This run uses the IHP SG13G2 PDK with a modified .lib file. The gates' delay, capacitance and power values were changed, so the results differ from those of the original IHP SG13G2. The other PDK files (.lef, .gds, wire RC) are unchanged.

File: src/rtl/fetch_queue.sv
// Instruction prefetch stage: owns the PC, drives a 1-cycle-latency ROM and
// buffers returned words with their addresses in a small FIFO for decode.
module fetch_queue #(
  parameter int DATA_WIDTH = 8,
  parameter int ADDR_WIDTH = 4,
  parameter int DEPTH      = 4
) (
  input  logic                    clk,
  input  logic                    rst,
  input  logic                    jump_flag,
  input  logic [ADDR_WIDTH-1:0]   jump_addr,
  input  logic                    stall,
  output logic [ADDR_WIDTH-1:0]   imem_addr,
  output logic                    imem_rd_en,
  input  logic [DATA_WIDTH-1:0]   imem_data,
  output logic [DATA_WIDTH-1:0]   inst,
  output logic [ADDR_WIDTH-1:0]   inst_addr,
  output logic                    inst_valid,
  output logic [$clog2(DEPTH):0]  q_count
);

  localparam int PTR_W = $clog2(DEPTH);
  localparam int CNT_W = PTR_W + 1;

  logic [ADDR_WIDTH-1:0] r_pc;
  logic [ADDR_WIDTH-1:0] r_cap_addr;
  logic                  r_inflight;
  logic [DATA_WIDTH-1:0] r_qdata [DEPTH];
  logic [ADDR_WIDTH-1:0] r_qaddr [DEPTH];
  logic [PTR_W-1:0]      r_wptr;
  logic [PTR_W-1:0]      r_rptr;
  logic [CNT_W-1:0]      r_count;

  logic w_valid;
  logic w_credit_ok;
  logic w_issue;
  logic w_push;
  logic w_pop;

  always_comb begin
    w_valid     = (r_count != '0);
    // An in-flight read already owns a slot, so it counts against capacity.
    w_credit_ok = ({1'b0, r_count} + (CNT_W+1)'(r_inflight)) < (CNT_W+1)'(DEPTH);
    // rst gates the strobe so the ROM sees no read while reset is asserted.
    w_issue     = rst && !jump_flag && w_credit_ok;
    w_push      = r_inflight && !jump_flag;
    w_pop       = w_valid && !stall && !jump_flag;
  end

  always_ff @(posedge clk or negedge rst) begin
    if (!rst) begin
      r_pc       <= '0;
      r_cap_addr <= '0;
      r_inflight <= 1'b0;
    end else if (jump_flag) begin
      r_pc       <= jump_addr;
      r_inflight <= 1'b0;
    end else if (w_issue) begin
      r_pc       <= r_pc + ADDR_WIDTH'(1);
      r_cap_addr <= r_pc;
      r_inflight <= 1'b1;
    end else begin
      r_inflight <= 1'b0;
    end
  end

  always_ff @(posedge clk or negedge rst) begin
    if (!rst) begin
      r_wptr  <= '0;
      r_rptr  <= '0;
      r_count <= '0;
    end else if (jump_flag) begin
      r_wptr  <= '0;
      r_rptr  <= '0;
      r_count <= '0;
    end else begin
      if (w_push) r_wptr <= r_wptr + PTR_W'(1);
      if (w_pop)  r_rptr <= r_rptr + PTR_W'(1);
      if (w_push && !w_pop)      r_count <= r_count + CNT_W'(1);
      else if (w_pop && !w_push) r_count <= r_count - CNT_W'(1);
    end
  end

  // Storage needs no reset: entries are only visible while counted as valid.
  always_ff @(posedge clk) begin
    if (w_push) begin
      r_qdata[r_wptr] <= imem_data;
      r_qaddr[r_wptr] <= r_cap_addr;
    end
  end

  assign imem_addr  = r_pc;
  assign imem_rd_en = w_issue;
  assign inst_valid = w_valid;
  assign inst       = w_valid ? r_qdata[r_rptr] : '0;
  assign inst_addr  = w_valid ? r_qaddr[r_rptr] : '0;
  assign q_count    = r_count;

endmodule

File: config.mk
export PLATFORM = ihp-sg13g2
export DESIGN_NAME = fetch_queue
export DESIGN_NICKNAME = d
export VERILOG_FILES = /design/src/rtl/fetch_queue.sv
export SDC_FILE = /design/constraint.sdc
export NUM_CORES = 1
export LEC_CHECK = 0
export ABC_AREA = 1
export BUFFER_PORTS_ARGS = -buffer_cell sg13g2_buf_2
export CORE_ASPECT_RATIO = 0.5
export CORE_MARGIN = 20
export CORE_UTILIZATION = 25
export DETAILED_ROUTE_END_ITERATION = 8
export LIB_FILES = /design/modified/sg13g2_stdcell_typ_1p20V_25C.lib
export PLACE_DENSITY = 0.53
export SLEW_MARGIN = 10
export SYNTH_ARGS = -nofsm -noshare
export SYNTH_HDL_FRONTEND = slang
export SYNTH_SLANG_ARGS = --single-unit
File: constraint.sdc
create_clock -name clk -period 0.8 [get_ports clk]
set_input_delay 0.04 -clock clk [delete_from_list [all_inputs] [get_ports clk]]
set_output_delay 0.04 -clock clk [all_outputs]
set_load 0.01 [all_outputs]
File: ihp-sg13g2_excerpts/config.mk
# Some lines of ihp-sg13g2/config.mk
# The design's config.mk overrides what is set with ?=.
export DONT_USE_CELLS += \
sg13g2_lgcp_1 \
sg13g2_sighold \
sg13g2_slgcp_1 \
sg13g2_dfrbp_2
export CORE_MARGIN ?= 17.5
export PLACE_DENSITY ?= 0.65
export MIN_ROUTING_LAYER    ?= Metal2
export MAX_ROUTING_LAYER    ?= Metal5
File: ihp-sg13g2_excerpts/tech.lef
# Some lines of ihp-sg13g2/lef/sg13g2_tech.lef
LAYER Metal1
  TYPE ROUTING ;
  DIRECTION HORIZONTAL ;
  PITCH 0.42 ;
  WIDTH 0.16 ;
END Metal1
LAYER Metal2
  TYPE ROUTING ;
  DIRECTION VERTICAL ;
  PITCH 0.48 ;
  WIDTH 0.20 ;
END Metal2
LAYER Metal3
  TYPE ROUTING ;
  DIRECTION HORIZONTAL ;
  PITCH 0.42 ;
  WIDTH 0.20 ;
END Metal3
LAYER Metal4
  TYPE ROUTING ;
  DIRECTION VERTICAL ;
  PITCH 0.48 ;
  WIDTH 0.20 ;
END Metal4
LAYER Metal5
  TYPE ROUTING ;
  DIRECTION HORIZONTAL ;
  PITCH 0.42 ;
  WIDTH 0.20 ;
END Metal5
# Some lines of ihp-sg13g2/lef/sg13g2_stdcell.lef
SITE CoreSite
  CLASS CORE ;
  SIZE 0.48 BY 3.78 ;
END CoreSite
File: ihp-sg13g2_excerpts/setRC.tcl
# Some lines of ihp-sg13g2/setRC.tcl
# kohm/um and pF/um, for estimates until the routed wires are extracted.
set_layer_rc -layer Metal2 -resistance 2.53519E-03 -capacitance 1.69121E-04
set_layer_rc -layer Metal3 -resistance 1.54329E-03 -capacitance 1.82832E-04
set_layer_rc -layer Metal4 -resistance 6.31424E-04 -capacitance 1.66454E-04
set_layer_rc -layer Metal5 -resistance 6.84051E-04 -capacitance 8.57431E-05
set_wire_rc -signal -resistance 2.07259E-03 -capacitance 1.73072E-04
set_wire_rc -clock -resistance 2.48603E-03 -capacitance 1.44812E-04
File: ihp-sg13g2_excerpts/modified/cells.lib
/* modified .lib (not the original values) */
/* An excerpt, not the whole library; the values are the modified ones that the flow read. It holds,
   for a selection of cell families, the type with the most instances after synthesis of the first
   run. It also covers part of the worst setup path after layout of the first run. Delay tables are
   given for some arcs of that path, cut to the rows and columns near its slews and loads. Where
   several tables fit an arc's edges, the slowest sets its delay; tables that set no delay on this
   path are left out. Further tables are examples, with their first few index points only. Other
   cells, attributes and tables are omitted. */
/* /design/modified/sg13g2_stdcell_typ_1p20V_25C.lib (modified) */
library (sg13g2_stdcell_typ_1p20V_25C) {
  delay_model : table_lookup;
  capacitive_load_unit (1,pf);
  leakage_power_unit : "1pW";
  time_unit : "1ns";
  voltage_unit : "1V";
  input_threshold_pct_fall : 50;
  input_threshold_pct_rise : 50;
  nom_voltage : 1.2;
  output_threshold_pct_fall : 50;
  output_threshold_pct_rise : 50;
  slew_lower_threshold_pct_fall : 20;
  slew_lower_threshold_pct_rise : 20;
  slew_upper_threshold_pct_fall : 80;
  slew_upper_threshold_pct_rise : 80;
  power_lut_template (POWER_7x7ds1) {
    variable_1 : input_transition_time;
    variable_2 : total_output_net_capacitance;
  }
  lu_table_template (TIMING_DELAY_7x7ds1) {
    variable_1 : input_net_transition;
    variable_2 : total_output_net_capacitance;
  }
  power_lut_template (passive_POWER_7x1ds1) {
    variable_1 : input_transition_time;
  }
  cell (sg13g2_a21oi_1) {
    area : 9.072;
    cell_leakage_power : 195.756;
    pin (Y) {
      direction : "output";
      function : "!((A1*A2)+B1)";
    }
    pin (A1) {
      direction : "input";
      capacitance : 0.00373726;
    }
    pin (A2) {
      direction : "input";
      capacitance : 0.00378137;
    }
    pin (B1) {
      direction : "input";
      capacitance : 0.00356908;
    }
  }
  cell (sg13g2_a21oi_2) {
    area : 14.5152;
    pin (Y) {
      direction : "output";
      function : "!((A1*A2)+B1)";
      timing () {
        related_pin : "B1";
        timing_sense : negative_unate;
        timing_type : combinational;
        when : "(A1 * !A2)";
        cell_fall (TIMING_DELAY_7x7ds1) {
          index_1 ("0.0186, 0.0966, 0.174");
          index_2 ("0.001, 0.0468");
          values ( \
            "0.0156317, 0.0576496", \
            "0.0307807, 0.0935906", \
            "0.0388392, 0.120418" \
          );
        }
      }
    }
    pin (A1) {
      direction : "input";
      capacitance : 0.00720817;
    }
    pin (A2) {
      direction : "input";
      capacitance : 0.00753955;
    }
    pin (B1) {
      direction : "input";
      capacitance : 0.00699374;
    }
  }
  cell (sg13g2_buf_1) {
    area : 7.2576;
    cell_leakage_power : 121.349;
    pin (X) {
      direction : "output";
      function : "A";
    }
    pin (A) {
      direction : "input";
      capacitance : 0.0024671;
    }
  }
  cell (sg13g2_buf_8) {
    area : 23.5872;
    pin (X) {
      direction : "output";
      function : "A";
      timing () {
        related_pin : "A";
        timing_sense : positive_unate;
        timing_type : combinational;
        cell_fall (TIMING_DELAY_7x7ds1) {
          index_1 ("0.0186, 0.0966");
          index_2 ("0.001, 0.1872, 0.312");
          values ( \
            "0.0422373, 0.0861513, 0.110082", \
            "0.0671327, 0.111857, 0.135828" \
          );
        }
      }
    }
    pin (A) {
      direction : "input";
      capacitance : 0.0093367;
    }
  }
  cell (sg13g2_dfrbpq_1) {
    area : 48.9888;
    cell_leakage_power : 469.675;
    pin (Q) {
      direction : "output";
      function : "IQ";
    }
    pin (CLK) {
      direction : "input";
      capacitance : 0.00285277;
      internal_power () {
        rise_power (passive_POWER_7x1ds1) {
          index_1 ("0.0186, 0.0966");
          values ( \
            "0.0102735, 0.00991427" \
          );
        }
      }
    }
    pin (D) {
      direction : "input";
      capacitance : 0.00146221;
    }
    pin (RESET_B) {
      direction : "input";
      capacitance : 0.00523926;
    }
    ff (IQ,IQN) {
      clear : "RESET_B'";
      clocked_on : "CLK";
      next_state : "D";
    }
  }
  cell (sg13g2_dfrbpq_2) {
    area : 50.8032;
    pin (Q) {
      direction : "output";
      function : "IQ";
      timing () {
        related_pin : "CLK";
        timing_sense : non_unate;
        timing_type : rising_edge;
        cell_fall (TIMING_DELAY_7x7ds1) {
          index_1 ("0.0186, 0.0966, 0.174");
          index_2 ("0.001, 0.0468, 0.078");
          values ( \
            "0.183476, 0.252086, 0.290651", \
            "0.22481, 0.293341, 0.331948", \
            "0.252657, 0.321182, 0.359794" \
          );
        }
      }
    }
    pin (CLK) {
      direction : "input";
      capacitance : 0.00286243;
    }
    pin (D) {
      direction : "input";
      capacitance : 0.00146598;
    }
    pin (RESET_B) {
      direction : "input";
      capacitance : 0.00528464;
    }
    ff (IQ,IQN) {
      clear : "RESET_B'";
      clocked_on : "CLK";
      next_state : "D";
    }
  }
  cell (sg13g2_inv_1) {
    area : 5.4432;
    cell_leakage_power : 66.7834;
    pin (Y) {
      direction : "output";
      function : "!(A)";
      timing () {
        related_pin : "A";
        timing_sense : negative_unate;
        timing_type : combinational;
        cell_rise (TIMING_DELAY_7x7ds1) {
          index_1 ("0.0186, 0.0966, 0.174");
          index_2 ("0.001, 0.0234, 0.039");
          values ( \
            "0.0137783, 0.0568809, 0.0858518", \
            "0.0266884, 0.0853439, 0.115469", \
            "0.0331377, 0.10789, 0.141529" \
          );
        }
      }
    }
    pin (A) {
      direction : "input";
      capacitance : 0.0030395;
    }
  }
  cell (sg13g2_nand2_1) {
    area : 7.2576;
    cell_leakage_power : 103.994;
    pin (Y) {
      direction : "output";
      function : "!(A*B)";
      timing () {
        related_pin : "A";
        timing_sense : negative_unate;
        timing_type : combinational;
        cell_rise (TIMING_DELAY_7x7ds1) {
          index_1 ("0.0186, 0.0966");
          index_2 ("0.001, 0.0234");
          values ( \
            "0.0220365, 0.0842545", \
            "0.0423944, 0.125628" \
          );
        }
      }
    }
    pin (A) {
      direction : "input";
      capacitance : 0.00317452;
    }
    pin (B) {
      direction : "input";
      capacitance : 0.00327593;
    }
  }
  cell (sg13g2_nor2_1) {
    area : 7.2576;
    cell_leakage_power : 87.8989;
    pin (Y) {
      direction : "output";
      function : "!(A+B)";
      internal_power () {
        related_pin : "B";
        rise_power (POWER_7x7ds1) {
          index_1 ("0.0186, 0.0966");
          index_2 ("0.001, 0.0234, 0.039");
          values ( \
            "0.00184645, 0.0021918, 0.00219388", \
            "0.00177749, 0.00198243, 0.00201179" \
          );
        }
      }
    }
    pin (A) {
      direction : "input";
      capacitance : 0.00349678;
    }
    pin (B) {
      direction : "input";
      capacitance : 0.00335692;
    }
  }
  cell (sg13g2_nor2_2) {
    area : 10.8864;
    pin (Y) {
      direction : "output";
      function : "!(A+B)";
      timing () {
        related_pin : "B";
        timing_sense : negative_unate;
        timing_type : combinational;
        cell_fall (TIMING_DELAY_7x7ds1) {
          index_1 ("0.0186, 0.0966");
          index_2 ("0.001, 0.0234");
          values ( \
            "0.0142251, 0.0342795", \
            "0.027816, 0.0626759" \
          );
        }
      }
    }
    pin (A) {
      direction : "input";
      capacitance : 0.00667382;
    }
    pin (B) {
      direction : "input";
      capacitance : 0.00644497;
    }
  }
  cell (sg13g2_o21ai_1) {
    area : 9.072;
    cell_leakage_power : 116.509;
    pin (Y) {
      direction : "output";
      function : "!((A1+A2)*B1)";
      timing () {
        related_pin : "A1";
        timing_sense : negative_unate;
        timing_type : combinational;
        cell_rise (TIMING_DELAY_7x7ds1) {
          index_1 ("0.0186, 0.0966, 0.174");
          index_2 ("0.001, 0.0234");
          values ( \
            "0.0414417, 0.138649", \
            "0.0591159, 0.15874", \
            "0.0706081, 0.175934" \
          );
        }
      }
      internal_power () {
        related_pin : "B1";
        rise_power (POWER_7x7ds1) {
          index_1 ("0.0186, 0.0966, 0.174");
          index_2 ("0.001, 0.0234");
          values ( \
            "0.00113925, 0.00148473", \
            "0.00103608, 0.00132595", \
            "0.00113583, 0.00122864" \
          );
        }
      }
    }
    pin (A1) {
      direction : "input";
      capacitance : 0.0030344;
    }
    pin (A2) {
      direction : "input";
      capacitance : 0.00300654;
    }
    pin (B1) {
      direction : "input";
      capacitance : 0.00288867;
    }
  }
  cell (sg13g2_tiehi) {
    area : 7.2576;
    cell_leakage_power : 105.68;
    pin (L_HI) {
      direction : "output";
      function : "1";
    }
  }
  cell (sg13g2_xnor2_1) {
    area : 14.5152;
    cell_leakage_power : 223.982;
    pin (Y) {
      direction : "output";
      function : "!(A^B)";
      timing () {
        related_pin : "A";
        timing_sense : non_unate;
        timing_type : combinational;
        cell_rise (TIMING_DELAY_7x7ds1) {
          index_1 ("0.0186, 0.0966, 0.174");
          index_2 ("0.001, 0.0234");
          values ( \
            "0.0407971, 0.139811", \
            "0.0614534, 0.163937", \
            "0.0742854, 0.184775" \
          );
        }
      }
    }
    pin (A) {
      direction : "input";
      capacitance : 0.00567801;
    }
    pin (B) {
      direction : "input";
      capacitance : 0.00513919;
    }
  }
}
Results with the modified .lib:
# Use of the excerpt's cells after synthesis of the first run

Instances and area:

| cell type                     | count | total area (um^2) |
|---|---|---|
| o21ai_1                       | 73    | 662.3 |
| dfrbpq_1                      | 64    | 3,135.3 |
| nor2_1                        | 63    | 457.2 |
| nand2_1                       | 57    | 413.7 |
| inv_1                         | 39    | 212.3 |
| a21oi_1                       | 16    | 145.2 |
| buf_1                         | 11    | 79.8 |
| nor2_2                        | 7     | 76.2 |
| xnor2_1                       | 3     | 43.5 |
| tiehi                         | 1     | 7.3 |
| types not in the excerpt (14) | 42    | 475.3 |
| all cells                     | 376   | 5,708.1 |

# Cell delays on the worst setup path of the routed design of the first run

Extracted parasitics: loads include the wires, and delays are computed at the effective capacitance, not at the whole load.

Path type: reg2out
Launch clock arrival: 0.1877 ns

Arcs:

| cell type | timing arc | transitions  | wire delay to the input (ns) | input transition (ns) | load (pF) | arc delay (ns) |
|---|---|---|---|---|---|---|
| dfrbpq_2  | CLK to Q   | rise to fall | 0.0000                       | 0.0162                | 0.0123    | 0.1991 |
| buf_8     | A to X     | fall to fall | 0.0001                       | 0.0354                | 0.0518    | 0.0590 |
| buf_16    | A to X     | fall to fall | 0.0017                       | 0.0231                | 0.0751    | 0.0522 |
| buf_16    | A to X     | fall to fall | 0.0008                       | 0.0195                | 0.0380    | 0.0469 |
| o21ai_1   | A1 to Y    | fall to rise | 0.0006                       | 0.0153                | 0.0105    | 0.0819 |
| a21oi_2   | B1 to Y    | rise to fall | 0.0001                       | 0.0842                | 0.0088    | 0.0385 |
| nor2_2    | B to Y     | fall to rise | 0.0001                       | 0.0355                | 0.0081    | 0.0417 |
| nor2_2    | B to Y     | rise to fall | 0.0001                       | 0.0374                | 0.0048    | 0.0215 |
| buf_2     | A to X     | fall to fall | 0.0000                       | 0.0131                | 0.0130    | 0.0499 |

Arrival: 0.7819 ns
Required time: 0.7600 ns
Setup slack: -0.0219 ns

Results with the modified .lib:
==> flow_summary.yaml, run 1 <==
placement:
  dp_hpwl_mm: 7.56
  gp_congestion: 0.485
  port_buffers: 36
  dp.cells: 483
routing:
  routed_wl_mm: 10.6
  dr.first_iter.drc_count: 130
  viasPerCell: 4.87
  wl_metal3_mm: 4.51
  avgRoutedWirePerCell_um: 19.7
  vias: 2611
  ant_nets: 0
  drt-pass1-iter-count: 4
  wl_metal4_um: 89
  wl_metal2_mm: 5.97
  drc_errors: 0
clock_tree:
  cts_sinks: 64
  cts_tree: "done"
  cts.clk_slew.worst_paths_ns: 0.02
  cts_made_buffers: 17
  root_buffer: "buf_8"
  h-tree-depth: 4
  clk_latency_ns: 0.19
  cts_max_path_buffers: 2
power_and_ir_drop:
  powerDensity_nw_per_um2: 1590
  power.leakage_uw: 1.54
  ir_worst_vdd_mv: 10.0
sta:
  fin_crit_ns: 0.822
  slew_headroom_pct: 94.0
  final_hold_viol_count: 0
  final.setup.tns_ns: -0.0733
  maxSlewViolCount: 0
  fmaxAchievable_ghz: 1.22
  fin_ws_ns: -0.0219
  drv_fanout: 1
  rsz0062_at_grt: "yes"
  finalCritPeriodShare_pct: 103
  tightest_slew_ns: 0.151
  setup_violations: 5
  finalClockSkew_ns: 0.00673
cells_and_area:
  nets: 554
  drive_gt1_share_pct: 29.7
  utilization_pct: 38.5
  nFillCells: 1386
  antennaDiodeCount: 0
  area_growth_syn_to_layout_pct: 46.6
  final_cells: 536
worst_hold_path:
  hold_path_class: "in -> reg"
synthesis:
  syn-cell-area_um2: 5710
  synthTopCellsByArea: "dfrbpq_1 55%, o21ai_1 12%, nor2_1 8.0%"
  synth_ff_type: "dfrbpq_1"
  yosysWarnings: 1
  seq_area_frac_synth_pct: 54.9
  synthTopCellsByCount: "73 x o21ai_1, 64 x dfrbpq_1, 63 x nor2_1"
  synth.most_common_cell: "o21ai_1"
  synth.top_cell.area_share_pct: 54.9
  synthCells: 376
  ys_seq_elements: 64
  yosysUniqueCellTypes: 24
  avgSynthCellArea_um2: 15.2
  yosysTopAreaCell: "dfrbpq_1"
critical_path:
  crit_chain: "buf_8 > buf_16 > buf_16 > o21ai_1 > a21oi_2 > nor2_2 > nor2_2 > buf_2"
  crit_family: "buffers and inverters"
  critPathKind: "reg -> out"
  crit_fanout: 7
  required_ns: 0.76
  path_buf_inv: 4
  startpoint_type: "flip-flop"
  arrival_ns: 0.78
  end_kind: "output port"
  slowest_delay_ns: 0.20
  critPathSlowestCell: "dfrbpq_2"
global_routing:
  grt_max_degree: 17
  grt_pass1_wl_mm: 16.5
  antenna_found_initial: 0
  grt_overflow_total: 0
  grt_pass1_vias: 2768
  track_usage_pct: 3.86
status:
  outcome: "complete, but fails checks"
  violations: "max-fanout violations, negative setup slack"
flow_run:
  max_cap_violations: 0
die:
  tap_cells: 0
  die_y_um: 147
  io_pins: 37
  die_w_um: 254
  die-area_um2: 37300
  initial_core_util_pct: 26.2
  core_um2: 21800
  rows: 27
==> tightest hold or removal path, stage by stage <==
cell and delay, ns:
buf_2 0.04, inv_1 0.05, o21ai_1 0.04
==> per-stage QoR <==
step	hold slack [ns]	power [uW]	instance area [um2]	setup WS [ns]
after detailed placement	0.174	7800	6640	-0.0136
after global routing	-0.000872	13900	8370	-0.0756
final	0.0142	13300	8370	-0.0219
after floorplan	0.126	6700	6050	0.0244
after global placement	0.174	7790	6640	0.0176
after CTS	0.000362	12900	7860	-0.0303
==> registers in the layout (all words and copies together) (netlist names) <==
register    flops
imem_addr       4
q_count         3
r_cap_addr      4
r_inflight      1
r_qaddr        16
r_qdata        32
r_rptr          2
r_wptr          2
==> cell usage in the layout (no fill, tap or decap), drive strengths merged, types with 4 or more instances in the layout <==
cell type | netlist | routed
a21oi | 16 | 16
dlygate4sd3 | 0 | 5
nand3 | 4 | 4
tiehi | 1 | 48
dfrbpq | 64 | 64
o21ai | 73 | 73
buf | 20 | 128
nor2 | 70 | 70
nor3 | 16 | 16
inv | 42 | 42
nand2 | 59 | 59
==> power by group <==
group | switching (uW) | internal (uW)
registers | 344 | 5070
logic | 1710 | 1770
clock network | 1170 | 3230
total | 3230 | 10100
==> path summary, 6_finish.rpt <==
path                                from             to  slack (ns)  cells past startpoint
max                            r_rptr[0]        inst[0]       -0.02                      8
min                         imem_data[0]  r_qdata[3][0]        0.01                      3
max reg2reg                   r_inflight  r_qdata[1][5]        0.02                      7
min reg2reg                r_qdata[3][1]  r_qdata[3][1]        0.29                      2
max in group asynchronous            rst  r_cap_addr[2]        0.43                      3
min in group asynchronous            rst     q_count[0]        0.03                      1
==> repair_timing <==
item / in CTS / in global routing
hold buffers: 4 / 1
hold endpoints to repair: 6 / 1
gates cloned: 0 / 0
pin swaps: 27 / 29
setup buffers: 8 / 25
setup endpoints to repair: 25 / 56
resized for setup: 57 / 46
==> metal layers <==
metal	GRT usage (%)	vias up	share of wire, %
Metal1	-	1528	-
Metal2	9.36	1069	57
Metal3	6.43	14	43
Metal4	0	0	0.84
Metal5	0	-	0
==> layout make-up <==
type,count,area [um2],area share (%)
clock buffer,17,749,8.95
inverter,42,250,2.99
multi-input combinational,249,2310,27.6
sequential,64,3150,37.6
tie,48,348,4.16
timing repair buffer,116,1560,18.7
==> kinds of logic after synthesis <==
logic type             Yosys count  share of synthesized area [%]
XOR/XNOR                         3                          0.763
buffers and inverters           62                           8.01
other                            1                          0.127
AO/OA/AOI/OAI                   93                           15.0
flip-flops                      64                           54.9
AND/OR/NAND/NOR                153                           21.2
Note: power is estimated with default switching activity, not from simulation.
==> run 2, diff against run 1 <==
CORE_ASPECT_RATIO = 1.2   (was 0.5)
GPL_TIMING_DRIVEN = 0   (was unset)
Results with the modified .lib:
==> flow_summary.yaml, run 2 (same netlist as run 1, synthesis figures left out) <==
placement:
  post_dp_cell_area_um2: 6510
  dp_hpwl_mm: 9.79
  pre_cts_ws_ns: -0.290
  port_buffers: 35
  gp_congestion: 0.489
power_and_ir_drop:
  powerDensity_nw_per_um2: 1510
  seqPwrFrac_pct: 39.6
  clock_power_share_pct: 32.3
  comb_power_share_pct: 28.1
  p_int_uw: 10200
  power.leakage_uw: 1.55
  power_switching_uw: 3530
  p_total_uw: 13700
  p_sw_share_pct: 25.7
  ir_worst_vdd_mv: 13.4
die:
  io_pins: 37
  rows: 43
  tap_cells: 0
  die_w_um: 178
  core_um2: 22400
  die_y_um: 206
  initial_core_util_pct: 25.5
  die-area_um2: 36600
sta:
  finalClockSkew_ns: 0.00623
  maxSlewViolCount: 0
  tightest_slew_ns: 0.175
  fin_ws_ns: -0.0847
  drv_fanout: 1
  final_hold_viol_count: 0
  rsz0062_at_grt: "yes"
  slew_headroom_pct: 93.0
  finalCritPeriodShare_pct: 111
  fin_crit_ns: 0.885
  setup_violations: 58
  final.setup.tns_ns: -1.25
  fmaxAchievable_ghz: 1.13
clock_tree:
  cts_max_path_buffers: 2
  h-tree-depth: 4
  cts_made_buffers: 17
  cts_sinks: 64
  cts_tree: "done"
  cts.clk_slew.worst_paths_ns: 0.02
  clk_latency_ns: 0.19
  root_buffer: "buf_8"
routing:
  avgRoutedWirePerCell_um: 27.0
  viasPerCell: 5.49
  drt-pass1-iter-count: 4
  ant_nets: 0
  dr.first_iter.drc_count: 119
  vias: 3061
  routed_wl_mm: 15.1
  drc_errors: 0
global_routing:
  antenna_found_initial: 0
  grt_max_degree: 17
  grt_pass1_wl_mm: 21.4
  track_usage_pct: 5.45
  grt_overflow_total: 0
  grt_pass1_vias: 3070
critical_path:
  end_kind: "output port"
  arrival_ns: 0.84
  startpoint_type: "flip-flop"
  crit_fanout: 4
  critPathKind: "reg -> out"
  required_ns: 0.76
cells_and_area:
  nFillCells: 1351
  multi_input_area_um2: 2370
  nets: 576
  antennaDiodeCount: 0
  final_common_cell: "o21ai_1"
  seq_area_um2: 3140
  drive_gt1_share_pct: 34.9
  largest_reg_flops: 32
  fin_area_um2: 9100
  area_growth_syn_to_layout_pct: 59.5
  regMostFlops: "r_qdata"
  top_regs: "r_qdata x32, r_qaddr x16"
  utilization_pct: 40.7
  final_cell_mix: "73 x o21ai_1, 59 x dfrbpq_1, 50 x nor2_1"
status:
  outcome: "complete, but fails checks"
  violations: "max-fanout violations, negative setup slack"
flow_run:
  max_cap_violations: 0
worst_hold_path:
  hold_path_class: "in -> reg"
## run 2: layer usage
metal / GRT usage [%] / vias to the layer above / wire length (um)
Metal1: - / 1584 / -
Metal5: 0 / - / 0
Metal4: 0.0494 / 0 / 538
Metal2: 13.2 / 1403 / 7950
Metal3: 8.96 / 74 / 6580
## run 2: layout make-up
class	count	share of cell area, %
multi-input combinational	249	26.1
inverter	42	2.69
timing repair buffer	120	20.0
buffer	18	4.68
sequential	64	34.5
clock buffer	17	8.23
tie	48	3.83
## run 2: what timing repair did
item / 4_1_cts / 5_1_grt
hold endpoints to repair: 18 / 9
setup buffers: 37 / 26
cloned: 0 / 0
resized for setup: 130 / 75
setup endpoints to repair: 70 / 73
pin swaps: 17 / 38
hold buffers: 8 / 3
## run 2: final timing paths
kind,start,to,slack (ns),cells past startpoint
hold reg to reg,r_qdata[3][1],r_qdata[3][1],0.29,2
setup / recovery,r_rptr[0],inst[6],-0.08,7
hold / removal,imem_data[6],r_qdata[0][6],0.02,3
setup reg to reg,r_inflight,r_qdata[2][4],-0.06,10
min in group asynchronous,rst,r_wptr[1],0.18,2
max in group asynchronous,rst,r_rptr[0],0.48,3
## run 2: metrics by stage
| step | hold WS, ns | cells |
|---|---|---|
| 2_1_floorplan | 0.126 | 423 |
| 3_3_place_gp | 0.154 | 458 |
| 3_5_place_dp | 0.148 | 478 |
| 4_1_cts | 0.00589 | 536 |
| 5_1_grt | 0.0233 | 558 |
| 6_report | 0.0229 | 558 |
## run 2: power groups by stage
stage	logic [uW]	clock network, uW	registers (uW)
after floorplan	1380	0	5320
after global placement	2280	0	5360
after detailed placement	2440	0	5380
after CTS	3490	4470	5400
after global routing	4210	4600	5490
final	3860	4430	5440
## run 2: critical path: stages (launching register included)
cell and delay [ns]:
dfrbpq_2 0.24, buf_8 0.06, buf_2 0.06, o21ai_1 0.05, a21oi_1 0.08, nor2_1 0.04
nor2_1 0.06, buf_2 0.06
==> run 3, diff against run 2 <==
GPL_TIMING_DRIVEN = 1   (was 0)
MAX_ROUTING_LAYER = Metal4   (was unset)
Results with the modified .lib:
==> flow_summary.yaml, run 3 (same netlist as run 1, synthesis figures left out) <==
global_routing:
  antenna_found_initial: 0
  track_usage_pct: 5.92
  grt_pass1_vias: 2972
  grt_max_degree: 17
  grt_overflow_total: 0
  grt_pass1_wl_mm: 17.5
sta:
  holdWs_ns: 0.0108
  maxSlewViolCount: 0
  final.setup.tns_ns: -0.427
  rsz0062_at_grt: "yes"
  finalCritPeriodShare_pct: 107
  finalClockSkew_ns: 0.00996
  final_hold_viol_count: 0
  drv_fanout: 1
  setup_violations: 12
  slew_headroom_pct: 94.1
  fin_ws_ns: -0.0594
  tightest_slew_ns: 0.148
  fmaxAchievable_ghz: 1.16
  fin_crit_ns: 0.859
worst_hold_path:
  hold_end: "r_qdata[0][3]"
  hold_start: "imem_data[3]"
  hold_path_class: "in -> reg"
  worstHoldPathCells: 3
placement:
  dp.cells: 484
  port_buffers: 36
  dp_hpwl_mm: 8.21
  post_dp_cell_area_um2: 6550
  gp_congestion: 0.611
power_and_ir_drop:
  powerDensity_nw_per_um2: 1570
  ir_worst_vdd_mv: 20.9
  power.leakage_uw: 1.60
  clock_power_share_pct: 33.4
  seqPwrFrac_pct: 41.1
  comb_power_share_pct: 25.4
  p_int_uw: 9890
  power_switching_uw: 3320
  p_sw_share_pct: 25.2
cells_and_area:
  nets: 551
  top_regs: "r_qdata x32, r_qaddr x16"
  final_cell_mix: "73 x o21ai_1, 59 x dfrbpq_1, 49 x nor2_1"
  final_cells: 533
  utilization_pct: 37.7
  nFillCells: 1430
  regMostFlops: "r_qdata"
  largest_reg_flops: 32
  fin_area_um2: 8440
  drive_gt1_share_pct: 32.3
  final_common_cell: "o21ai_1"
  area_growth_syn_to_layout_pct: 47.9
  antennaDiodeCount: 0
die:
  initial_core_util_pct: 25.5
  core_um2: 22400
  die_w_um: 178
  rows: 43
  die-area_um2: 36600
  tap_cells: 0
  io_pins: 37
  die_y_um: 206
critical_path:
  r2r-start: "q_count[2]"
  r2r-end: "imem_addr[3]"
  required_ns: 0.76
  arrival_ns: 0.82
  r2r_cells: 8
  crit_family: "flip-flops"
  crit_fanout: 7
  slowest_delay_ns: 0.24
  critPathKind: "reg -> out"
  startpoint_type: "flip-flop"
  rrSetupSlack_ns: 0.01
  path_buf_inv: 3
  crit_chain: "buf_8 > buf_8 > o21ai_1 > a21oi_1 > nor2_2 > nor2_2 > buf_2"
  critPathSlowestCell: "dfrbpq_2"
  end_kind: "output port"
clock_tree:
  clk_latency_ns: 0.20
  cts_tree: "done"
  cts_sinks: 64
  cts_made_buffers: 17
  cts_max_path_buffers: 2
  h-tree-depth: 4
  cts.clk_slew.worst_paths_ns: 0.02
  root_buffer: "buf_8"
routing:
  drt-pass1-iter-count: 4
  viasPerCell: 5.14
  routed_wl_mm: 11.3
  dr.first_iter.drc_count: 72
  vias: 2738
  avgRoutedWirePerCell_um: 21.3
  drc_errors: 0
  ant_nets: 0
status:
  outcome: "complete, but fails checks"
  violations: "max-fanout violations, negative setup slack"
flow_run:
  max_cap_violations: 0
run 3: changes by cell type in the layout (fill, tap and decap cells not counted), moves of 2 or more:
cell,change
dlygate4sd3_1,-4
nand2_1,+6
inv_1,+2
buf_1,-7
a21oi_1,+5
buf_16,-9
nand2_2,-6
nor3_2,+3
buf_8,-4
nor3_1,-3
a21oi_2,-5
inv_2,-2
run 3: tightest hold or removal path, delay by kind of cell:
family / cells / cell delay [ns]
AO/OA/AOI/OAI: 1 / 0.04
buffers and inverters: 2 / 0.08
run 3: cell type report:
cell class | count | area [um2] | share of cell area, %
Timing Repair Buffer | 113 | 1610 | 19.1
Sequential cell | 64 | 3140 | 37.2
Tie cell | 48 | 348 | 4.13
Multi-Input combinational cell | 249 | 2350 | 27.8
Inverter | 42 | 241 | 2.86
Clock buffer | 17 | 749 | 8.88
run 3: per-stage QoR:
stage / power [uW] / setup WS, ns
finish: 13200 / -0.0594
global route: 13800 / -0.0995
global placement: 7710 / -0.0109
detailed placement: 7760 / -0.0229
CTS: 12800 / -0.0619
floorplan: 6700 / 0.0244
run 3: what timing repair did:
action,in CTS,in global routing
endpoints found under the setup margin,33,57
hold endpoints to repair,19,0
hold buffers,7,0
setup buffers,15,10
pin swaps,19,15
gates resized for setup,48,79
run 3: metal layers:
metal	vias to the layer above	GRT usage, %	routed length (um)
Metal3	16	6.97	4820
Metal1	1530	-	-
Metal5	-	-	0
Metal2	1192	10.4	6430
Metal4	0	0.0494	84
run 3: worst max path at each step:
stage	from	to	slack [ns]	cells past startpoint
2_1_floorplan	q_count[2]	imem_addr[3]	0.02	8
3_3_place_gp	r_inflight	r_qaddr[2][0]	-0.01	8
3_5_place_dp	r_inflight	r_qaddr[2][0]	-0.02	8
4_1_cts	r_rptr[0]	inst[5]	-0.06	7
5_1_grt	r_rptr[0]	inst[5]	-0.1	7
6_report	r_rptr[0]	inst_addr[3]	-0.06	7
run 3: power by group through the flow:
stage	registers (uW)	clock network [uW]	logic (uW)
2_1_floorplan	5320	0	1380
3_3_place_gp	5370	0	2340
3_5_place_dp	5380	0	2380
4_1_cts	5390	4470	2990
5_1_grt	5500	4600	3720
6_report	5430	4420	3360
